--- src/rtl/pipeline_hazard_ctrl_if.sv ---
// ---------------------------------------------------------------------------
// pipeline_hazard_ctrl_if : hazard-controller request/response bundle
// Rev 1.0 ; optional perf counters with HAZARD_PERF_CNT_EN
// ---------------------------------------------------------------------------
`default_nettype none

interface pipeline_hazard_ctrl_if;
  logic       riscv_start;
  logic [4:0] if_id_rs1;
  logic [4:0] if_id_rs2;
  logic       if_id_use_rs1;
  logic       if_id_use_rs2;
  logic       id_ex_mem_read;
  logic [4:0] id_ex_rd;
  logic       id_ex_md_type;
  logic [2:0] id_ex_md_op;
  logic       ex_redirect;
  logic       dcache_busy;
  logic       mem_wb_ecall;

  logic       flush;
  logic       load_use_stall;
  logic       md_alu_stall;
  logic       dcache_stall;
  logic       md_start;
  logic       riscv_done;
`ifdef HAZARD_PERF_CNT_EN
  logic [31:0] perf_lu_cnt;
  logic [31:0] perf_md_cnt;
  logic [31:0] perf_dc_cnt;
  logic [31:0] perf_flush_cnt;
`endif

  modport master (
    output riscv_start, if_id_rs1, if_id_rs2, if_id_use_rs1, if_id_use_rs2,
           id_ex_mem_read, id_ex_rd, id_ex_md_type, id_ex_md_op,
           ex_redirect, dcache_busy, mem_wb_ecall,
`ifdef HAZARD_PERF_CNT_EN
    input  perf_lu_cnt, perf_md_cnt, perf_dc_cnt, perf_flush_cnt,
`endif
    input  flush, load_use_stall, md_alu_stall, dcache_stall, md_start,
           riscv_done
  );

  modport slave (
    input  riscv_start, if_id_rs1, if_id_rs2, if_id_use_rs1, if_id_use_rs2,
           id_ex_mem_read, id_ex_rd, id_ex_md_type, id_ex_md_op,
           ex_redirect, dcache_busy, mem_wb_ecall,
`ifdef HAZARD_PERF_CNT_EN
    output perf_lu_cnt, perf_md_cnt, perf_dc_cnt, perf_flush_cnt,
`endif
    output flush, load_use_stall, md_alu_stall, dcache_stall, md_start,
           riscv_done
  );
endinterface

`default_nettype wire

--- src/rtl/pipeline_hazard_ctrl.sv ---
// ---------------------------------------------------------------------------
// pipeline_hazard_ctrl : stall/flush sequencer and run-control FSM (RV32IM)
// Rev 1.0 ; HAZARD_PERF_CNT_EN adds saturating per-control event counters
// ---------------------------------------------------------------------------
`default_nettype none

module pipeline_hazard_ctrl #(
  parameter int MUL_LAT = 3,
  parameter int DIV_LAT = 34,
  parameter int CNT_W   = 6
) (
  input wire                      clk,
  input wire                      reset,
  pipeline_hazard_ctrl_if.slave   hz
);

  typedef enum logic [1:0] {
    IDLE = 2'd0,
    RUN  = 2'd1,
    DONE = 2'd2
  } run_state_t;

  typedef enum logic [1:0] {
    MD_IDLE = 2'd0,
    MD_BUSY = 2'd1,
    MD_DONE = 2'd2
  } md_state_t;

  localparam logic [CNT_W-1:0] C_MUL_LOAD = CNT_W'(MUL_LAT - 1);
  localparam logic [CNT_W-1:0] C_DIV_LOAD = CNT_W'(DIV_LAT - 1);
  localparam logic             C_MUL_ONE  = (MUL_LAT == 1);
  localparam logic             C_DIV_ONE  = (DIV_LAT == 1);

  run_state_t       r_run_state;
  run_state_t       w_run_next;
  md_state_t        r_md_state;
  md_state_t        w_md_next;
  logic [CNT_W-1:0] r_md_cnt;
  logic [CNT_W-1:0] w_md_cnt_next;
  logic             r_done;

  logic             w_run;
  logic             w_md_trig;
  logic [CNT_W-1:0] w_md_load;
  logic             w_md_one;
  logic             w_hit_rs1;
  logic             w_hit_rs2;
  logic             w_dcache_stall;
  logic             w_md_alu_stall;
  logic             w_md_start;
  logic             w_load_use;
  logic             w_flush;
  logic             w_unused_md_op;

  // Only bit 2 of funct3 selects MUL vs DIV latency.
  assign w_unused_md_op = ^hz.id_ex_md_op[1:0];

  assign w_run     = (r_run_state == RUN);
  assign w_md_trig = (r_md_state == MD_IDLE) & hz.id_ex_md_type & ~hz.dcache_busy;
  assign w_md_load = hz.id_ex_md_op[2] ? C_DIV_LOAD : C_MUL_LOAD;
  assign w_md_one  = hz.id_ex_md_op[2] ? C_DIV_ONE  : C_MUL_ONE;
  assign w_hit_rs1 = hz.if_id_use_rs1 & (hz.if_id_rs1 == hz.id_ex_rd);
  assign w_hit_rs2 = hz.if_id_use_rs2 & (hz.if_id_rs2 == hz.id_ex_rd);

  always_comb begin
    w_dcache_stall = 1'b0;
    w_md_alu_stall = 1'b0;
    w_md_start     = 1'b0;
    w_load_use     = 1'b0;
    w_flush        = 1'b0;
    if (w_run) begin
      w_dcache_stall = hz.dcache_busy;
      w_md_start     = w_md_trig;
      w_md_alu_stall = (r_md_state == MD_BUSY) | w_md_trig;
      w_load_use     = hz.id_ex_mem_read & (hz.id_ex_rd != 5'd0) &
                       (w_hit_rs1 | w_hit_rs2) &
                       ~w_dcache_stall & ~w_md_alu_stall;
      // A frozen EX keeps presenting the redirect, so it is safe to defer.
      w_flush        = hz.ex_redirect & ~w_dcache_stall & ~w_md_alu_stall;
    end
  end

  always_comb begin
    w_run_next = r_run_state;
    case (r_run_state)
      IDLE:    if (hz.riscv_start) w_run_next = RUN;
      RUN:     if (hz.mem_wb_ecall & ~w_dcache_stall & ~w_md_alu_stall)
                 w_run_next = DONE;
      DONE:    if (!hz.riscv_start) w_run_next = IDLE;
      default: w_run_next = IDLE;
    endcase
  end

  always_comb begin
    w_md_next     = r_md_state;
    w_md_cnt_next = r_md_cnt;
    if (!w_run || (w_run_next != RUN)) begin
      w_md_next     = MD_IDLE;
      w_md_cnt_next = '0;
    end else begin
      case (r_md_state)
        MD_IDLE: begin
          if (w_md_trig) begin
            w_md_cnt_next = w_md_load;
            w_md_next     = w_md_one ? MD_DONE : MD_BUSY;
          end
        end
        MD_BUSY: begin
          w_md_cnt_next = r_md_cnt - 1'b1;
          if (r_md_cnt == CNT_W'(1)) w_md_next = MD_DONE;
        end
        // Hold here while MEM is frozen so the same op is not restarted.
        MD_DONE: begin
          if (!w_dcache_stall) w_md_next = MD_IDLE;
        end
        default: begin
          w_md_next     = MD_IDLE;
          w_md_cnt_next = '0;
        end
      endcase
    end
  end

  always_ff @(posedge clk) begin
    if (!reset) begin
      r_run_state <= IDLE;
      r_md_state  <= MD_IDLE;
      r_md_cnt    <= '0;
      r_done      <= 1'b0;
    end else begin
      r_run_state <= w_run_next;
      r_md_state  <= w_md_next;
      r_md_cnt    <= w_md_cnt_next;
      r_done      <= (w_run_next == DONE);
    end
  end

  assign hz.flush          = w_flush;
  assign hz.load_use_stall = w_load_use;
  assign hz.md_alu_stall   = w_md_alu_stall;
  assign hz.dcache_stall   = w_dcache_stall;
  assign hz.md_start       = w_md_start;
  assign hz.riscv_done     = r_done;

`ifdef HAZARD_PERF_CNT_EN
  logic [31:0] r_perf_lu;
  logic [31:0] r_perf_md;
  logic [31:0] r_perf_dc;
  logic [31:0] r_perf_fl;
  logic        w_perf_clr;

  function automatic logic [31:0] sat_inc(input logic [31:0] v, input logic en);
    sat_inc = (en && (v != 32'hFFFF_FFFF)) ? v + 32'd1 : v;
  endfunction

  assign w_perf_clr = (r_run_state == IDLE) && (w_run_next == RUN);

  always_ff @(posedge clk) begin
    if (!reset || w_perf_clr) begin
      r_perf_lu <= '0;
      r_perf_md <= '0;
      r_perf_dc <= '0;
      r_perf_fl <= '0;
    end else begin
      r_perf_lu <= sat_inc(r_perf_lu, w_load_use);
      r_perf_md <= sat_inc(r_perf_md, w_md_alu_stall);
      r_perf_dc <= sat_inc(r_perf_dc, w_dcache_stall);
      r_perf_fl <= sat_inc(r_perf_fl, w_flush);
    end
  end

  assign hz.perf_lu_cnt    = r_perf_lu;
  assign hz.perf_md_cnt    = r_perf_md;
  assign hz.perf_dc_cnt    = r_perf_dc;
  assign hz.perf_flush_cnt = r_perf_fl;
`endif

endmodule

`default_nettype wire
--- src/flat_wrapper.sv ---
// flat-port wrapper written by rule: the top's interface ports become plain ports
module pipeline_hazard_ctrl_flat 
#(
  parameter int MUL_LAT = 3,
  parameter int DIV_LAT = 34,
  parameter int CNT_W   = 6
)
  (clk, reset, hz_riscv_start, hz_if_id_rs1, hz_if_id_rs2, hz_if_id_use_rs1, hz_if_id_use_rs2, hz_id_ex_mem_read, hz_id_ex_rd, hz_id_ex_md_type, hz_id_ex_md_op, hz_ex_redirect, hz_dcache_busy, hz_mem_wb_ecall, hz_flush, hz_load_use_stall, hz_md_alu_stall, hz_dcache_stall, hz_md_start, hz_riscv_done);
  pipeline_hazard_ctrl_if hz_i ();
  input wire clk;
  input wire reset;
  input wire logic [$bits(hz_i.riscv_start)-1:0] hz_riscv_start;
  input wire logic [$bits(hz_i.if_id_rs1)-1:0] hz_if_id_rs1;
  input wire logic [$bits(hz_i.if_id_rs2)-1:0] hz_if_id_rs2;
  input wire logic [$bits(hz_i.if_id_use_rs1)-1:0] hz_if_id_use_rs1;
  input wire logic [$bits(hz_i.if_id_use_rs2)-1:0] hz_if_id_use_rs2;
  input wire logic [$bits(hz_i.id_ex_mem_read)-1:0] hz_id_ex_mem_read;
  input wire logic [$bits(hz_i.id_ex_rd)-1:0] hz_id_ex_rd;
  input wire logic [$bits(hz_i.id_ex_md_type)-1:0] hz_id_ex_md_type;
  input wire logic [$bits(hz_i.id_ex_md_op)-1:0] hz_id_ex_md_op;
  input wire logic [$bits(hz_i.ex_redirect)-1:0] hz_ex_redirect;
  input wire logic [$bits(hz_i.dcache_busy)-1:0] hz_dcache_busy;
  input wire logic [$bits(hz_i.mem_wb_ecall)-1:0] hz_mem_wb_ecall;
  output wire logic [$bits(hz_i.flush)-1:0] hz_flush;
  output wire logic [$bits(hz_i.load_use_stall)-1:0] hz_load_use_stall;
  output wire logic [$bits(hz_i.md_alu_stall)-1:0] hz_md_alu_stall;
  output wire logic [$bits(hz_i.dcache_stall)-1:0] hz_dcache_stall;
  output wire logic [$bits(hz_i.md_start)-1:0] hz_md_start;
  output wire logic [$bits(hz_i.riscv_done)-1:0] hz_riscv_done;
  assign hz_i.riscv_start = hz_riscv_start;
  assign hz_i.if_id_rs1 = hz_if_id_rs1;
  assign hz_i.if_id_rs2 = hz_if_id_rs2;
  assign hz_i.if_id_use_rs1 = hz_if_id_use_rs1;
  assign hz_i.if_id_use_rs2 = hz_if_id_use_rs2;
  assign hz_i.id_ex_mem_read = hz_id_ex_mem_read;
  assign hz_i.id_ex_rd = hz_id_ex_rd;
  assign hz_i.id_ex_md_type = hz_id_ex_md_type;
  assign hz_i.id_ex_md_op = hz_id_ex_md_op;
  assign hz_i.ex_redirect = hz_ex_redirect;
  assign hz_i.dcache_busy = hz_dcache_busy;
  assign hz_i.mem_wb_ecall = hz_mem_wb_ecall;
  assign hz_flush = hz_i.flush;
  assign hz_load_use_stall = hz_i.load_use_stall;
  assign hz_md_alu_stall = hz_i.md_alu_stall;
  assign hz_dcache_stall = hz_i.dcache_stall;
  assign hz_md_start = hz_i.md_start;
  assign hz_riscv_done = hz_i.riscv_done;
  pipeline_hazard_ctrl #(.MUL_LAT(MUL_LAT), .DIV_LAT(DIV_LAT), .CNT_W(CNT_W)) u_core (.clk(clk), .reset(reset), .hz(hz_i));
endmodule
--- config.mk ---
export PLATFORM = asap7
export DESIGN_NAME = pipeline_hazard_ctrl_flat
export DESIGN_NICKNAME = d
export VERILOG_FILES = /design/src/rtl/pipeline_hazard_ctrl_if.sv /design/src/rtl/pipeline_hazard_ctrl.sv /design/src/flat_wrapper.sv
export SDC_FILE = /design/constraint.sdc
export NUM_CORES = 1
export LEC_CHECK = 0
export ABC_AREA = 0
export BUFFER_PORTS_ARGS = -buffer_cell BUFx4_ASAP7_75t_R
export CORE_ASPECT_RATIO = 1.25
export CORE_MARGIN = 2.5
export CORE_UTILIZATION = 40
export CORNER = TC
export CTS_BUF_LIST = BUFx4_ASAP7_75t_R BUFx8_ASAP7_75t_R
export CTS_CLUSTER_DIAMETER = 25
export DETAILED_ROUTE_END_ITERATION = 8
export PLACE_DENSITY_LB_ADDON = 0.3
export SKIP_CTS_REPAIR_TIMING = 1
export SLEW_MARGIN = 10
export SYNTH_ARGS = -nofsm -noshare
export SYNTH_HDL_FRONTEND = slang
export SYNTH_SLANG_ARGS = --single-unit
--- constraint.sdc ---
# times in ps, capacitances in fF
create_clock -name clk -period 580 [get_ports clk]
set_clock_uncertainty 20 [all_clocks]
set_input_delay 116 -clock clk [delete_from_list [all_inputs] [get_ports clk]]
set_output_delay 116 -clock clk [all_outputs]
set_load 2 [all_outputs]
==> Yosys cells after proc, flatten, opt, wreduce, memory -nomap -nowiden <==
Index checks and enable logic that the tools add are counted.
{ "totals": {"register_bits": 11, "inputBits": 28, "out_inout_bits": 6, "elab_cells": 61} }
{ "classes": {"add_sub_neg": 1, "n_eq_ne": 12, "n_mux": 16, "bitwise": 20, "reduce_logical": 8} }
{ "op_table": {"columns": ["op", "count"], "rows": [
  ["6-bit one-hot mux with 3 select lines", 1],
  ["1-bit AND", 12],
  ["2-bit 2-to-1 mux", 6],
  ["6-bit 2-to-1 mux", 2],
  ["2-bit one-hot mux with 3 select lines", 2],
  ["5-bit == test", 2],
  ["2-bit == test (second input constant)", 3],
  ["6-bit by 1-bit == test with 1-bit output (second input constant)", 1],
  ["1-bit NOT", 6],
  ["6-bit by 1-bit subtractor with 6-bit output (second input constant)", 1],
  ["1-bit 2-to-1 mux", 5],
  ["5-bit nonzero test", 1],
  ["2-bit by 1-bit == test with 1-bit output (second input constant)", 2],
  ["2-bit logical NOT", 2],
  ["2-bit by 1-bit inequality test with 1-bit output (second input constant)", 2],
  ["2-bit inequality test (second input constant)", 2],
  ["3-bit AND reduction", 1],
  ["1-bit bitwise OR", 2],
  ["2-bit AND reduction", 1],
  ["2-bit OR reduction", 1],
  ["1-bit logical NOT", 1],
  ["1-bit logical OR", 1]
]} }

==> Depth between registers and ports, before layout <==
{ "depth": {"ltp_word": 12, "mapped_depth": 7, "ltp_nobuf": 5} }

==> Least setup slack after synthesis <==
No wires, ideal clock.
{ "synth_timing": {"path_kind": "input port to output port", "startpoint": "in hz_id_ex_rd[0]", "endpoint": "out hz_load_use_stall", "arrival_time_ps": 249.8, "required_time_ps": 444.0, "path_slack_ps": 194.2, "stages": 5, "path_buffers": 0, "cell_sequence": "XNOR2x2 > AND4x1 > AND3x1 > OR2x2 > AND4x1"} }
{ "synth_between": {"elab_chain_len": 7, "elab_cells_between_ends": 11, "cone_classes": "eq/ne: 2; mux: 1; bitwise: 7; reduce/logical: 1"} }
{ "synth_rtl": {"columns": ["element", "line", "text"], "rows": [
  ["from (decl)", "flat_wrapper.sv:18", "input wire logic [$bits(hz_i.id_ex_rd)-1:0] hz_id_ex_rd;"],
  ["5-bit == test (on tied branches)", "pipeline_hazard_ctrl.sv:62, pipeline_hazard_ctrl.sv:63", null],
  ["1-bit AND (on tied branches)", "pipeline_hazard_ctrl.sv:62, pipeline_hazard_ctrl.sv:63", null],
  ["1-bit bitwise OR", "pipeline_hazard_ctrl.sv:76", "(w_hit_rs1 | w_hit_rs2) &"],
  ["1-bit AND *", "pipeline_hazard_ctrl.sv:75", "w_load_use = hz.id_ex_mem_read & (hz.id_ex_rd != 5'd0) &"],
  ["1-bit AND *", "pipeline_hazard_ctrl.sv:76", null],
  ["1-bit AND *", "pipeline_hazard_ctrl.sv:77", "~w_dcache_stall & ~w_md_alu_stall;"],
  ["1-bit 2-to-1 mux *", "pipeline_hazard_ctrl.sv:71", "if (w_run) begin"],
  ["to (decl)", "flat_wrapper.sv:25", "output wire logic [$bits(hz_i.load_use_stall)-1:0] hz_load_use_stall;"]
]} }
Every way passes the cells marked *; elsewhere a longest branch is shown, timed or not.

==> Final worst setup path <==
{ "layout_timing": {"startpoint": "in hz_id_ex_rd[3]", "endpoint": "out hz_load_use_stall"} }
Same word-level chain as after synthesis.

==> summary.txt <==
GRT
  – Largest net degree at the start of global routing: 11
  – Vias in the first global route: 1,010
  – Total track usage: 0.0339
  – First-pass GRT wire length: 458 um
  – Total congestion overflow: 0

Worst setup path
  – R2r endpoint: u_core.r_md_state[0]$_SDFFE_PP0P_
  – Crit-path max FO: 3
  – Crit path kind: in -> out
  – Worst r2r src: u_core.r_md_state[1]$_SDFFE_PP0P_
  – CP Capture Type: output pin
  – Reg-to-reg slack, setup: 322 ps
  – Arr. time, crit path: 299 ps
  – Crit path max-delay family: simple AND/OR/NAND/NOR gates
  – Data required time at the worst endpoint: 444 ps
  – Setup crit start kind: primary input
  – FF-to-FF path depth: 5
  – Worst path slowest cell: AND4x1
  – Worst path max stage delay: 31 ps
  – Buf/Inv on CP: 2
  – CP Cell Sequence: BUFx4 -> XNOR2x2 -> AND4x1 -> AND3x1 -> OR2x2 -> AND4x1 -> BUFx4

Synth
  – Synth Cell Area: 11.3 um2
  – Average size of a mapped cell: 0.119 um2
  – Post-synth top area cell: DFFHQNx1
  – Asr flop ratio synth: 0
  – Net count after synthesis: 123
  – Count of state elements after synthesis: 10
  – Adder-cell share of the synthesized area: 0
  – Largest family of logic cells by synthesized area: simple AND/OR/NAND/NOR gates
  – XOR/XNOR share of the synthesized area: 0.142
  – Sequential area share after synthesis: 0.258
  – Ys flop type: DFFHQNx1
  – Count of mapped cells out of synthesis: 95
  – Top post-synthesis cells by area: DFFHQNx1, XNOR2x2, AND3x1
  – Library cells used by synthesis: 22
  – Syn. warnings: 1
  – Post-synthesis compound-gate area fraction: 0.193
  – Post-synth top area share: 0.258
  – Post-synthesis simple-gate area fraction: 0.317

Power and ir drop
  – Switch share: 0.239
  – Peak VDD IR: 1.47 mV
  – Leak: 14.6 nW
  – Internal power: 0.0409 mW
  – Comb power frac: 0.297
  – Pwr Density: 3460 mW/mm2
  – Clock network fraction of total power: 0.293
  – Switching pwr: 0.0128 mW
  – Reg power frac: 0.410

Place
  – Post-DP HPWL: 253 um
  – Port bufs: 31
  – Dpl cell area: 15.2 um2
  – Routability cong.: 0.510

Hold path
  – Hold Path Depth: 2
  – Hold Path Sink: u_core.r_md_cnt[2]$_SDFFE_PP0P_
  – Hold crit path type: reg -> reg
  – HP Start: u_core.r_md_cnt[2]$_SDFFE_PP0P_

Clock tree
  – Worst-skew pair later-pin latency: 47 ps
  – Clock-pin slew on the worst setup and hold paths: 14 ps
  – H-tree levels: 1
  – Clk sink count: 10
  – Root buf cell: BUFx4
  – CTS Buf Count: 3
  – CTS max path bufs: 2
  – CTS tree: built

Routing
  – DR vias/cell: 5.79
  – DR pass1 iterations: 2
  – Routed WL: 293 um
  – WL/cell: 1.75 um
  – Top layer in use: M5
  – Vias post-DR: 967
  – M2 Wirelength: 82 um
  – M3 WL: 128 um
  – M4 Routed Length: 26 um
  – First DRT Iteration DRCs: 46
  – ANT nets after route: 0
  – DRC viols: 0

Floorplan
  – Die height: 10.9 um
  – Starting density of the core: 0.425
  – IO Pins: 34
  – Full die area: 107 um2
  – Area of the core: 26.6 um2
  – Chip Width: 9.76 um
  – Row cnt: 21

Layout
  – Fin nets: 155
  – Area delta synth->final: 37.4%
  – Number of diodes: 0
  – Layout cell share with drive strength beyond 1: 0.512
  – Fin area: 15.5 um2

STA
  – FMAX: 2.30 GHz
  – TNS Setup: 0 ps
  – Endpoints failing setup: 0
  – Final period util: 0.750
  – Max-slew violations: 0
  – Slew @ Worst Pin: 87.9 ps
  – Unrepaired setup endpoints after global routing: no
  – Min Tclk post-route: 435 ps
  – Slew headroom: 0.725
  – Final hold vios: 0

Job
  – Max_cap viols: 0

Run status
  – Outcome: completed
-- placed cells by master, fill, tap and decap left out --
cell type / instances
BUFx4: 34
AND3x1: 15
XNOR2x2: 10
DFFHQNx1: 10
INVx1: 8
AO21x1: 7
AND4x1: 7
AND2x2: 6
OA21x2: 5
AOI21x1: 4
OR2x2: 3
NAND2x1: 3
INVx2: 2
OR3x1: 2
OA211x2: 2
AO32x1: 2
INVx4: 1
OR5x1: 1
OR4x1: 1
AO22x1: 1
AND4x2: 1
-- power by group through the flow --
stage / clock network, mW / registers [mW] / logic (mW)
after detailed placement: 0 / 0.0226 / 0.0160
after global routing: 0.0168 / 0.0220 / 0.0166
after floorplan: 0 / 0.0224 / 0.00992
after global placement: 0 / 0.0226 / 0.0158
final: 0.0158 / 0.0220 / 0.0160
after CTS: 0.0160 / 0.0220 / 0.0160
-- stage by stage --
stage,setup slack (ps),instances,util,power [mW],hold WS [ps]
floorplan,194,95,-,0.0323,53.0
global placement,146,164,0.572,0.0385,55.2
detailed placement,145,164,0.572,0.0386,55.2
CTS,145,167,0.583,0.0540,55.6
global route,140,167,0.583,0.0555,59.0
finish,145,167,0.583,0.0538,55.6
-- worst max path at each step --
stage                   startpoint                end  slack, ps  depth (start not counted)
floorplan           hz_id_ex_rd[0]  hz_load_use_stall        194                          5
global placement    hz_id_ex_rd[3]  hz_load_use_stall        146                          7
detailed placement  hz_id_ex_rd[0]  hz_load_use_stall        145                          7
CTS                 hz_id_ex_rd[0]  hz_load_use_stall        145                          7
global route        hz_id_ex_rd[0]  hz_load_use_stall        140                          7
finish              hz_id_ex_rd[3]  hz_load_use_stall        145                          7
-- area by class of cell --
cell class,count,area [um2]
Clock buffer,3,0.306
Fill cell,151,11.1
Inverter,11,0.554
Multi-Input combinational cell,70,7.38
Sequential cell,10,2.92
Tap cell,42,1.22
Timing Repair Buffer,31,3.16
-- cells in the mapped netlist, types with 3 or more instances --
cell type,number
AND2x2,6
AND3x1,15
AND4x1,7
AO21x1,7
AOI21x1,4
DFFHQNx1,10
INVx1,8
NAND2x1,3
OA21x2,5
OR2x2,3
XNOR2x2,10
-- flip-flops by register name, summed over array words and instances (netlist names) --
name,cells
u_core.r_md_state,2
u_core.r_run_state,2
u_core.r_md_cnt,6
-- worst register-to-register path, stage delays in order, from the launching register on --
cell and delay, ps:
DFFHQNx1 87, INVx4 19, AO21x1 29, NAND2x1 12
OA211x2 40, AND4x2 39
-- layer usage --
metal,track usage,vias to the layer above
M1,-,396
M2,0.0507,483
M3,0.0592,58
M4,0.0211,30
M5,0.0394,0
M6,0,0
M7,0,-
-- cells by family (layout without fill, tap and decap cells) --
family	count (synthesis)	in the layout
simple gates	39	39
xor+xnor	10	10
buf+inv	15	45
compound gates	21	21
flops	10	10
Note: power is estimated with default switching activity, not from simulation.
